**src/rtl/alu_pkg.sv**
```systemverilog
// alu_pkg
// Shared definitions for the ALU control sequencer:
//   - ALU operation codes driven on to_alu
//   - R-type funct field codes
//   - en_uc ALU class codes
//   - FSM state enum and decode result struct
//   - alu_decode(): pure class/funct -> {illegal, op, is_multi} decode
package alu_pkg;

    // Widest en_uc the decoder handles; narrower buses are zero-extended.
    localparam int UC_MAX_W = 8;

    // ALU operation codes
    localparam logic [3:0] OP_AND  = 4'b0000;
    localparam logic [3:0] OP_OR   = 4'b0001;
    localparam logic [3:0] OP_ADD  = 4'b0010;
    localparam logic [3:0] OP_XOR  = 4'b0011;
    localparam logic [3:0] OP_NOR  = 4'b0100;
    localparam logic [3:0] OP_SUB  = 4'b0110;
    localparam logic [3:0] OP_SLT  = 4'b0111;
    localparam logic [3:0] OP_MULT = 4'b1000;
    localparam logic [3:0] OP_DIV  = 4'b1001;

    // R-type funct field codes
    localparam logic [5:0] F_AND  = 6'b100100;
    localparam logic [5:0] F_OR   = 6'b100101;
    localparam logic [5:0] F_ADD  = 6'b100000;
    localparam logic [5:0] F_SUB  = 6'b100010;
    localparam logic [5:0] F_SLT  = 6'b101010;
    localparam logic [5:0] F_XOR  = 6'b100110;
    localparam logic [5:0] F_NOR  = 6'b100111;
    localparam logic [5:0] F_MULT = 6'b011000;
    localparam logic [5:0] F_DIV  = 6'b011010;

    // en_uc ALU class codes
    localparam logic [UC_MAX_W-1:0] UC_RTYPE = UC_MAX_W'(0);
    localparam logic [UC_MAX_W-1:0] UC_ADD   = UC_MAX_W'(1);
    localparam logic [UC_MAX_W-1:0] UC_SUB   = UC_MAX_W'(2);
    localparam logic [UC_MAX_W-1:0] UC_AND   = UC_MAX_W'(3);
    localparam logic [UC_MAX_W-1:0] UC_OR    = UC_MAX_W'(4);
    localparam logic [UC_MAX_W-1:0] UC_SLT   = UC_MAX_W'(5);
    localparam logic [UC_MAX_W-1:0] UC_XOR   = UC_MAX_W'(6);

    typedef enum logic [1:0] {
        ST_IDLE  = 2'd0,
        ST_HOLD  = 2'd1,
        ST_MULTI = 2'd2
    } state_e;

    typedef struct packed {
        logic       illegal;
        logic [3:0] op;
        logic       is_multi;
    } dec_t;

    function automatic dec_t alu_decode(input logic [UC_MAX_W-1:0] en_uc,
                                        input logic [5:0]          funct);
        dec_t d;
        d.illegal  = 1'b0;
        d.op       = OP_ADD;
        d.is_multi = 1'b0;
        case (en_uc)
            UC_RTYPE: begin
                case (funct)
                    F_AND:  d.op = OP_AND;
                    F_OR:   d.op = OP_OR;
                    F_ADD:  d.op = OP_ADD;
                    F_SUB:  d.op = OP_SUB;
                    F_SLT:  d.op = OP_SLT;
                    F_XOR:  d.op = OP_XOR;
                    F_NOR:  d.op = OP_NOR;
                    F_MULT: begin d.op = OP_MULT; d.is_multi = 1'b1; end
                    F_DIV:  begin d.op = OP_DIV;  d.is_multi = 1'b1; end
                    default: begin d.op = OP_AND; d.illegal = 1'b1; end
                endcase
            end
            UC_ADD:  d.op = OP_ADD;
            UC_SUB:  d.op = OP_SUB;
            UC_AND:  d.op = OP_AND;
            UC_OR:   d.op = OP_OR;
            UC_SLT:  d.op = OP_SLT;
            UC_XOR:  d.op = OP_XOR;
            // Unknown class falls back to ADD and flags it.
            default: d.illegal = 1'b1;
        endcase
        return d;
    endfunction

endpackage

```
**src/rtl/alu_ctrl_seq_if.sv**
```systemverilog
// alu_ctrl_seq_if
// Request/response bundle between the ID/EX stage and the ALU control
// sequencer.
//   master: drives in_valid, funct, en_uc, out_ready
//   slave : drives in_ready, out_valid, to_alu, illegal, busy, mc_start
interface alu_ctrl_seq_if #(
    parameter int UC_W = 3
) ();
    logic            in_valid;
    logic            in_ready;
    logic [5:0]      funct;
    logic [UC_W-1:0] en_uc;
    logic            out_valid;
    logic            out_ready;
    logic [3:0]      to_alu;
    logic            illegal;
    logic            busy;
    logic            mc_start;

    modport master (
        output in_valid, funct, en_uc, out_ready,
        input  in_ready, out_valid, to_alu, illegal, busy, mc_start
    );

    modport slave (
        input  in_valid, funct, en_uc, out_ready,
        output in_ready, out_valid, to_alu, illegal, busy, mc_start
    );
endinterface

```
**src/rtl/alu_decode_comb.sv**
```systemverilog
// alu_decode_comb
// Purely combinational ALU class / funct decode.
//   en_uc : ALU class from the control unit (UC_W bits)
//   funct : R-type function field
//   dec   : {illegal, op, is_multi}
module alu_decode_comb import alu_pkg::*; #(
    parameter int UC_W = 3
) (
    input  logic [UC_W-1:0] en_uc,
    input  logic [5:0]      funct,
    output dec_t            dec
);
    if (UC_W < 1 || UC_W > UC_MAX_W) begin : g_bad_uc_w
        $error("alu_decode_comb: UC_W out of range");
    end

    assign dec = alu_decode(UC_MAX_W'(en_uc), funct);
endmodule

```
**src/rtl/alu_ctrl_seq.sv**
```systemverilog
// alu_ctrl_seq
// Registered, handshaked ALU control decoder that also sequences the
// fixed-latency MULT/DIV unit.
//   clk : rising-edge clock
//   rst : synchronous, active-high reset
//   bus : alu_ctrl_seq_if slave (request in, decoded op out, busy/mc_start)
// Parameters: UC_W (en_uc width), MUL_LAT / DIV_LAT (1..15 cycles).
module alu_ctrl_seq import alu_pkg::*; #(
    parameter int UC_W    = 3,
    parameter int MUL_LAT = 4,
    parameter int DIV_LAT = 8
) (
    input  logic           clk,
    input  logic           rst,
    alu_ctrl_seq_if.slave  bus
);
    if (MUL_LAT < 1 || MUL_LAT > 15) begin : g_bad_mul_lat
        $error("alu_ctrl_seq: MUL_LAT must be 1..15");
    end
    if (DIV_LAT < 1 || DIV_LAT > 15) begin : g_bad_div_lat
        $error("alu_ctrl_seq: DIV_LAT must be 1..15");
    end

    // Counter counts down to 0, so it is loaded with latency minus one.
    localparam logic [3:0] MUL_CNT = 4'(MUL_LAT - 1);
    localparam logic [3:0] DIV_CNT = 4'(DIV_LAT - 1);

    state_e     state_q, state_d;
    logic [3:0] cnt_q;
    logic [3:0] op_q;
    logic       ill_q;
    logic       start_q;
    logic       in_ready;
    logic       accept;
    dec_t       dec;

    alu_decode_comb #(.UC_W(UC_W)) u_decode (
        .en_uc (bus.en_uc),
        .funct (bus.funct),
        .dec   (dec)
    );

    // Ready depends on state and out_ready only; in_valid never feeds back.
    assign in_ready = (state_q == ST_IDLE) ||
                      (state_q == ST_HOLD && bus.out_ready);
    assign accept   = bus.in_valid && in_ready;

    always_comb begin
        // NOTE: every variable gets a default first so no path leaves it unassigned (no latch).
        state_d = state_q;
        case (state_q)
            ST_IDLE: begin
                if (accept) state_d = dec.is_multi ? ST_MULTI : ST_HOLD;
            end
            ST_HOLD: begin
                // An accept in HOLD implies out_ready: drain and refill together.
                if (accept)             state_d = dec.is_multi ? ST_MULTI : ST_HOLD;
                else if (bus.out_ready) state_d = ST_IDLE;
            end
            ST_MULTI: begin
                if (cnt_q == 4'd0) state_d = ST_HOLD;
            end
            default: state_d = ST_IDLE;
        endcase
    end

    always_ff @(posedge clk) begin
        // NOTE: state is updated with non-blocking assignments so all registers sample pre-edge values.
        if (rst) begin
            state_q <= ST_IDLE;
            cnt_q   <= 4'd0;
            op_q    <= OP_AND;
            ill_q   <= 1'b0;
            start_q <= 1'b0;
        end else begin
            state_q <= state_d;
            start_q <= accept && dec.is_multi;
            if (accept) begin
                // Result is captured once at acceptance and held until the next accept.
                op_q  <= dec.op;
                ill_q <= dec.illegal;
                if (dec.is_multi) cnt_q <= (dec.op == OP_DIV) ? DIV_CNT : MUL_CNT;
            end else if (state_q == ST_MULTI && cnt_q != 4'd0) begin
                cnt_q <= cnt_q - 4'd1;
            end
        end
    end

    assign bus.in_ready  = in_ready;
    assign bus.out_valid = (state_q == ST_HOLD);
    assign bus.busy      = (state_q == ST_MULTI);
    assign bus.mc_start  = start_q;
    assign bus.to_alu    = op_q;
    assign bus.illegal   = ill_q;
endmodule

```
**src/flat_wrapper.sv**
```systemverilog
// flat-port wrapper written by rule: the top's interface ports become plain ports
module alu_ctrl_seq_flat import alu_pkg::*;
#(
    parameter int UC_W    = 3,
    parameter int MUL_LAT = 4,
    parameter int DIV_LAT = 8
)
  (clk, rst, bus_in_valid, bus_funct, bus_en_uc, bus_out_ready, bus_in_ready, bus_out_valid, bus_to_alu, bus_illegal, bus_busy, bus_mc_start);
  alu_ctrl_seq_if #(.UC_W(UC_W)) bus_i ();
  input  logic clk;
  input  logic rst;
  input wire logic [$bits(bus_i.in_valid)-1:0] bus_in_valid;
  input wire logic [$bits(bus_i.funct)-1:0] bus_funct;
  input wire logic [$bits(bus_i.en_uc)-1:0] bus_en_uc;
  input wire logic [$bits(bus_i.out_ready)-1:0] bus_out_ready;
  output wire logic [$bits(bus_i.in_ready)-1:0] bus_in_ready;
  output wire logic [$bits(bus_i.out_valid)-1:0] bus_out_valid;
  output wire logic [$bits(bus_i.to_alu)-1:0] bus_to_alu;
  output wire logic [$bits(bus_i.illegal)-1:0] bus_illegal;
  output wire logic [$bits(bus_i.busy)-1:0] bus_busy;
  output wire logic [$bits(bus_i.mc_start)-1:0] bus_mc_start;
  assign bus_i.in_valid = bus_in_valid;
  assign bus_i.funct = bus_funct;
  assign bus_i.en_uc = bus_en_uc;
  assign bus_i.out_ready = bus_out_ready;
  assign bus_in_ready = bus_i.in_ready;
  assign bus_out_valid = bus_i.out_valid;
  assign bus_to_alu = bus_i.to_alu;
  assign bus_illegal = bus_i.illegal;
  assign bus_busy = bus_i.busy;
  assign bus_mc_start = bus_i.mc_start;
  alu_ctrl_seq #(.UC_W(UC_W), .MUL_LAT(MUL_LAT), .DIV_LAT(DIV_LAT)) u_core (.clk(clk), .rst(rst), .bus(bus_i));
endmodule
```
**config.mk**
```make
export PLATFORM = ihp-sg13g2
export DESIGN_NAME = alu_ctrl_seq_flat
export DESIGN_NICKNAME = d
export VERILOG_FILES = /design/src/rtl/alu_pkg.sv /design/src/rtl/alu_ctrl_seq_if.sv /design/src/rtl/alu_decode_comb.sv /design/src/rtl/alu_ctrl_seq.sv /design/src/flat_wrapper.sv
export SDC_FILE = /design/constraint.sdc
export NUM_CORES = 1
export LEC_CHECK = 0
export BUFFER_PORTS_ARGS = -buffer_cell sg13g2_buf_2
export CAP_MARGIN = 0
export CORE_AREA = 22 22 85 88
export CTS_BUF_LIST = sg13g2_buf_8
export DETAILED_ROUTE_END_ITERATION = 8
export DIE_AREA = 0 0 107 110
export SLEW_MARGIN = 15
export SYNTH_ARGS = -nofsm -noshare
export SYNTH_HDL_FRONTEND = slang
export SYNTH_HIERARCHICAL = 1
export SYNTH_SLANG_ARGS = --single-unit
```
**constraint.sdc**
```tcl
create_clock -name clk -period 2.2 [get_ports clk]
set_clock_uncertainty 0.1 [all_clocks]
set_input_delay 0.55 -clock clk [delete_from_list [all_inputs] [get_ports clk]]
set_output_delay 0.55 -clock clk [all_outputs]
set_load 0.005 [all_outputs]
```
==> impl_results.md, run 1 <==
* FP Rows at 17
* Vias in the first global route at 804
* MaxCap Viol Count at 0
* I/O pin total at 22
* Power per cell area at 275.5 nW/um^2
* Final wirelength at 2807 um
* Total gr overflow at 0
* Period minus WS final at 1629 ps
* Fin Setup TNS at 0 ps
* Clk root buf: buf_8
* Worst vdd ir at 0.002322 V
* Fin area at 1825 sq um
* Max-fanout violation count at 0
* CP Data Arrival Time at 1540 ps
* Core Region at 4041 sq um
* CTS Buf Count at 3
* Unrepaired setup endpoints after global routing: false
* DIE AREA at 11,770 sq um
* DRT Pass-1 Iters at 4
* Buf+Inv Stages, Crit Path at 1
* GPL Wtd Cong at 0.4899
* Layout Nets at 156
* WP depth at 9
* Final non-filler cell total at 141
* R2R depth at 4
* Die X at 107 um
* Via Count at 771
* R2r setup slk at 1120 ps
* Routed wl Metal4 at 22 um
* Setup ws final at 570.7 ps
* PortBufs at 21
* Starting Density at 36.91%
* Routed Antenna Nets at 0
* Post-synth design cell area at 1491 sq um
* Crit end category: flip-flop
* Final period utilization at 74.06%
* Max-slew headroom at 92.40%
* Die H at 110 um
* Hold_buf cts at 0
* DR iter-0 viols at 28
* Reg2reg start: u_core/state_q[1]
* R2r endpoint: u_core/cnt_q[1]
* Hold_ws at 185.5 ps
* Worst-margin pin slew at 190.5 ps
* Mean number of vias per cell at 5.468
* GRT Total Usage at 3.504%
* DR WL Metal3 at 1209 um
* Cells after Synth at 107
* Tot Pwr at 502.9 uW
* Layout cell share with drive strength beyond 1 at 24.11%
* CP delay by family, top: compound AO/OA/AOI/OAI gates
* WL/cell at 19.91 um
* Max-slew violations at 0
* H-Tree Depth at 1
* Syn Area/Cell at 13.94 sq um
* Fin util at 45.17%
* CP Max Fanout at 5
* Crit path cell chain: buf_2, nor2_2, nand4_1, o21ai_1, a21o_1, and2_1, nand4_1, a221oi_1, a21o_1
* CTS sink cnt at 12
* Hold Path Class: flip-flop to flip-flop
* CP Launch Point: bus_funct[0]
* Leak Pwr at 140.9 nW
* Synth Register Bits at 12
* Max Clk Rate at 613.7 MHz
* Initial antenna violation count at 0
* CP endpoint: u_core/cnt_q[2]
* Drt drc at 0
* Area growth syn-to-layout at 22.38%
* Detail Placement HPWL at 2357 um
* First-pass GRT wire length at 4651 um
* Clock Latency Late Sink at 120 ps
* Setup violators final at 0
* Max incr delay on CP at 170 ps
* Yosys cell types at 28
* Pin count of the biggest net entering global routing at 9
* Clk buf depth at 2
* Sequential fraction of the synthesis area at 39.42%
* Number of setup buffers added after CTS at 0
* Metal2 wire length at 1575 um
* Antenna diodes at 0
* Slowest library cell on the worst path: a221oi_1
* Dpl cells at 138
* Fin. Hold Viols at 0
* CTS resizes at 0
* TritonCTS clock tree: built
* Place WS at 458.1 ps
* Area post-placement at 1755 sq um
* Status: complete, no violations
* Tap cells at 0
* Worst Setup Path Type: primary input to flip-flop
* Hold-critical path depth at 2
* Clk slew on worst S/H paths at 30 ps
* CP required at 2110 ps
* Crit path launch type: primary input
* Ys Warns at 5
flip-flops by register name (all words and copies together) (netlist names):
signal               count
u_core/bus.illegal       1
u_core/bus.mc_start      1
u_core/cnt_q             4
u_core/bus.to_alu        4
u_core/state_q           2
how the worst min path moves through the flow:
stage               startpoint         endpoint  slack, ps
5_1_grt        u_core/cnt_q[3]  u_core/cnt_q[3]        210
3_5_place_dp   u_core/cnt_q[3]  u_core/cnt_q[3]        180
4_1_cts        u_core/cnt_q[3]  u_core/cnt_q[3]        190
6_report       u_core/cnt_q[3]  u_core/cnt_q[3]        190
3_3_place_gp   u_core/cnt_q[3]  u_core/cnt_q[3]        180
2_1_floorplan  u_core/cnt_q[3]  u_core/cnt_q[3]        160
logic make-up after synthesis:
group                  after synthesis  share of synthesized area (%)
flip-flops                          12                          39.42
XOR/XNOR                             1                         0.9733
AO/OA/AOI/OAI                       28                          19.46
AND/OR/NAND/NOR                     58                          36.86
buffers and inverters                7                          2.798
other                                1                         0.4867
placed cells by master (no fill, tap or decap):
master    instances
nor2b_1           5
or3_1             1
nand4_1           2
inv_1             5
nor3_1            2
a22oi_1           3
nor4_2            1
nand2b_2          1
or2_1             2
nor2_1            9
xor2_1            1
nand2b_1          6
buf_2            21
and3_1            1
and2_1            3
nand3_1           3
and3_2            1
a21o_1            4
nand3b_1          1
buf_1             1
a21oi_1          11
a221oi_1          3
dfrbpq_1         12
nor2_2            1
nor2b_2           5
tiehi            12
nor3_2            1
buf_8             3
nand2_1          13
o21ai_1           7
power breakdown:
part           internal (mW)  switching (mW)
registers              0.302         0.00186
clock network          0.100          0.0484
logic                 0.0228          0.0278
synthesized netlist by cell type:
master	number	area (sq um)
a21o_1	4	50.80
a21oi_1	11	99.79
a221oi_1	3	43.55
a22oi_1	3	32.55
and2_1	3	27.22
and3_1	1	12.70
and3_2	1	12.70
buf_1	2	14.52
dfrbpq_1	12	587.9
inv_1	5	27.22
nand2_1	13	94.35
nand2b_1	6	54.43
nand2b_2	1	14.52
nand3_1	3	27.22
nand3b_1	1	12.70
nand4_1	2	21.77
nor2_1	9	65.32
nor2_2	1	10.89
nor2b_1	5	45.36
nor2b_2	5	63.50
nor3_1	2	18.14
nor3_2	1	16.33
nor4_2	1	21.77
o21ai_1	7	63.50
or2_1	2	18.14
or3_1	1	12.70
tiehi	1	7.258
xor2_1	1	14.52
cell type report:
type,count,area (sq um)
Sequential cell,12,587.9
Fill cell,270,2215
Clock buffer,3,70.76
Tie cell,12,87.09
Inverter,5,27.22
Timing Repair Buffer,22,197.8
Multi-Input combinational cell,87,854.6
routing by layer:
metal,GRT usage [%],part of all wire (%),vias to the layer above
Metal1,-,-,435
Metal5,0,0,-
Metal3,5.573,43,6
Metal4,0,0.78,0
Metal2,8.783,56,330
worst min-delay path, delay by kind of cell (launching register included):
| family | cells | cell delay, ps |
|---|---|---|
| simple gates | 1 | 30 |
| buf+inv | 1 | 30 |
| flops | 1 | 180 |
No activity file was read; power rests on OpenSTA's default activity.
==> inputs of run 2 (changes only) <==
==> constraint.sdc (replaced) <==
create_clock -name clk -period 1.4 [get_ports clk]
set_clock_uncertainty 0.1 [all_clocks]
set_input_delay 0.35 -clock clk [delete_from_list [all_inputs] [get_ports clk]]
set_output_delay 0.35 -clock clk [all_outputs]
set_load 0.005 [all_outputs]
==> impl_results.md, run 2 (synthesized netlist as in run 1, its figures left out) <==
* Area growth syn-to-layout at 40.75%
* Hold Startpoint: u_core/cnt_q[3]
* DR WL Metal3 at 1278 um (+5.7%)
* DRT Pass-1 Iters at 4 (unchanged)
* Total gr overflow at 0 (unchanged)
* Top Usage Layer GRT: Metal2
* Max-slew violations at 0 (unchanged)
* Final wirelength at 3110 um (+11%)
* PortBufs at 21 (unchanged)
* Crit path launch type: primary input
* GR Layer Usage Metal3 at 5.764% (+0.19 points)
* Most frequent cells in the layout: buf_2, buf_1, nand2_1, dfrbpq_1, tiehi
* Tot Pwr at 823.3 uW (+64%)
* Fin Setup TNS at 0 ps (unchanged)
* Initial antenna violation count at 0 (unchanged)
* Max Clk Rate at 732.0 MHz
* Metal2 Use GR at 9.722% (+0.94 points)
* TritonCTS clock tree: built
* Leak Pwr at 132.0 nW (-6.3%)
* Reg2reg start: u_core/state_q[1]
* Clk slew on worst S/H paths at 30 ps (about the same)
* Area post-placement at 1891 sq um (+7.8%)
* Metal4 Track Usage GR at 0% (unchanged)
* Hold_buf cts at 0 (unchanged)
* Detail Placement HPWL at 2508 um (+6.4%)
* Die X at 107 um (unchanged)
* Worst vdd ir at 0.006667 V (+190%)
* Setup violators final at 0 (unchanged)
* Layout Nets at 176 (+13%)
* Clk root buf: buf_8
* Routed wl Metal4 at 37 um (+68%)
* Place WS at -122.6 ps (-580.7 ps)
* Max-slew headroom at 92.33% (about the same)
* Setup ws final at 33.86 ps (-536.8 ps)
* Leading cell type in the layout, fill and taps excluded: buf_2
* CP required at 1310 ps (-800 ps)
* Drt drc at 0 (unchanged)
* Layout cell share with drive strength beyond 1 at 22.98% (-1.1 points)
* Max incr delay on CP at 150 ps (-20 ps)
* Clk buf depth at 2 (unchanged)
* Crit path cell chain: buf_2, nor2b_2, nand4_1, o21ai_1, a21o_1, and2_1, nand4_1, a221oi_1, a21o_1
* I/O pin total at 22 (unchanged)
* Dpl cells at 156 (+13%)
* Worst-margin pin slew at 192.3 ps (+1.744 ps)
* Unrepaired setup endpoints after global routing: true
* CTS sink cnt at 12 (unchanged)
* Tap cells at 0 (unchanged)
* GPL Wtd Cong at 0.4876 (-0.47%)
* CP Data Arrival Time at 1270 ps (-270 ps)
* DR iter-0 viols at 39 (+39%)
* H-Tree Depth at 1 (unchanged)
* Period minus WS final at 1366 ps
* Status: complete, no violations
* Fin. Hold Viols at 0 (unchanged)
* Fin area at 2099 sq um (+15%)
* Final period utilization at 97.58%
* CP Max Fanout at 2 (-3)
* Slowest library cell on the worst path: a221oi_1
* Clock Latency Late Sink at 130 ps (about the same)
* GRT Total Usage at 3.765% (+0.26 points)
* Vias in the first global route at 851 (+5.8%)
* Metal2 wire length at 1794 um (+14%)
* Hold_ws at 195.2 ps (+9.707 ps)
* Worst Setup Path Type: primary input to flip-flop
* Antenna diodes at 0 (unchanged)
* Power per cell area at 392.2 nW/um^2 (+42%)
* Buf+Inv Stages, Crit Path at 1 (unchanged)
* Fin util at 51.95% (+6.8 points)
* WL/cell at 19.32 um (-3.0%)
* Mean number of vias per cell at 5.205 (-4.8%)
* Routed Antenna Nets at 0 (unchanged)
* Via Count at 838 (+8.7%)
* Pin count of the biggest net entering global routing at 9 (unchanged)
* CP Launch Point: bus_funct[4]
* Die H at 110 um (unchanged)
* Max-fanout violation count at 0 (unchanged)
* MaxCap Viol Count at 0 (unchanged)
* Hold Path Class: flip-flop to flip-flop
* Core Region at 4041 sq um (unchanged)
* Final non-filler cell total at 161 (+14%)
* First-pass GRT wire length at 4946 um (+6.3%)
* Starting Density at 36.91% (unchanged)
* DIE AREA at 11,770 sq um (unchanged)
* CP delay by family, top: compound AO/OA/AOI/OAI gates
* Crit end category: flip-flop
* CTS Buf Count at 3 (unchanged)
* FP Rows at 17 (unchanged)
run 2: worst paths after layout:
check,slack [ps],cells past startpoint,to
max,30,9,u_core/cnt_q[2]
min,200,2,u_core/cnt_q[3]
max reg2reg,320,4,u_core/cnt_q[2]
min reg2reg,200,2,u_core/cnt_q[3]
run 2: repair_timing:
item                                    in CTS  in global routing
setup buffers                                0                  2
endpoints found under the setup margin       0                  1
gates resized for setup                      0                  7
run 2: worst reg2reg max path: stages (launching register included):
cell and delay, ps:
dfrbpq_1 230, nor2b_2 220, nand2b_1 130, a221oi_1 180, a21o_1 100
run 2: cell type report:
class	count	area, sq um
multi-input combinational	87	854.6
timing repair buffer	42	471.7
fill	250	1941
clock buffer	3	70.76
inverter	5	27.22
sequential	12	587.9
tie	12	87.09
run 2: power by group:
group          switching (mW)  internal (mW)
clock                  0.0822          0.158
combinational          0.0471         0.0593
sequential            0.00291          0.474
total                   0.132          0.691
run 2: per-layer routing:
layer   up-vias  part of all wire [%]
Metal1      476                     -
Metal2      354                    58
Metal3        8                    41
Metal4        0                   1.2
Metal5        -                     0
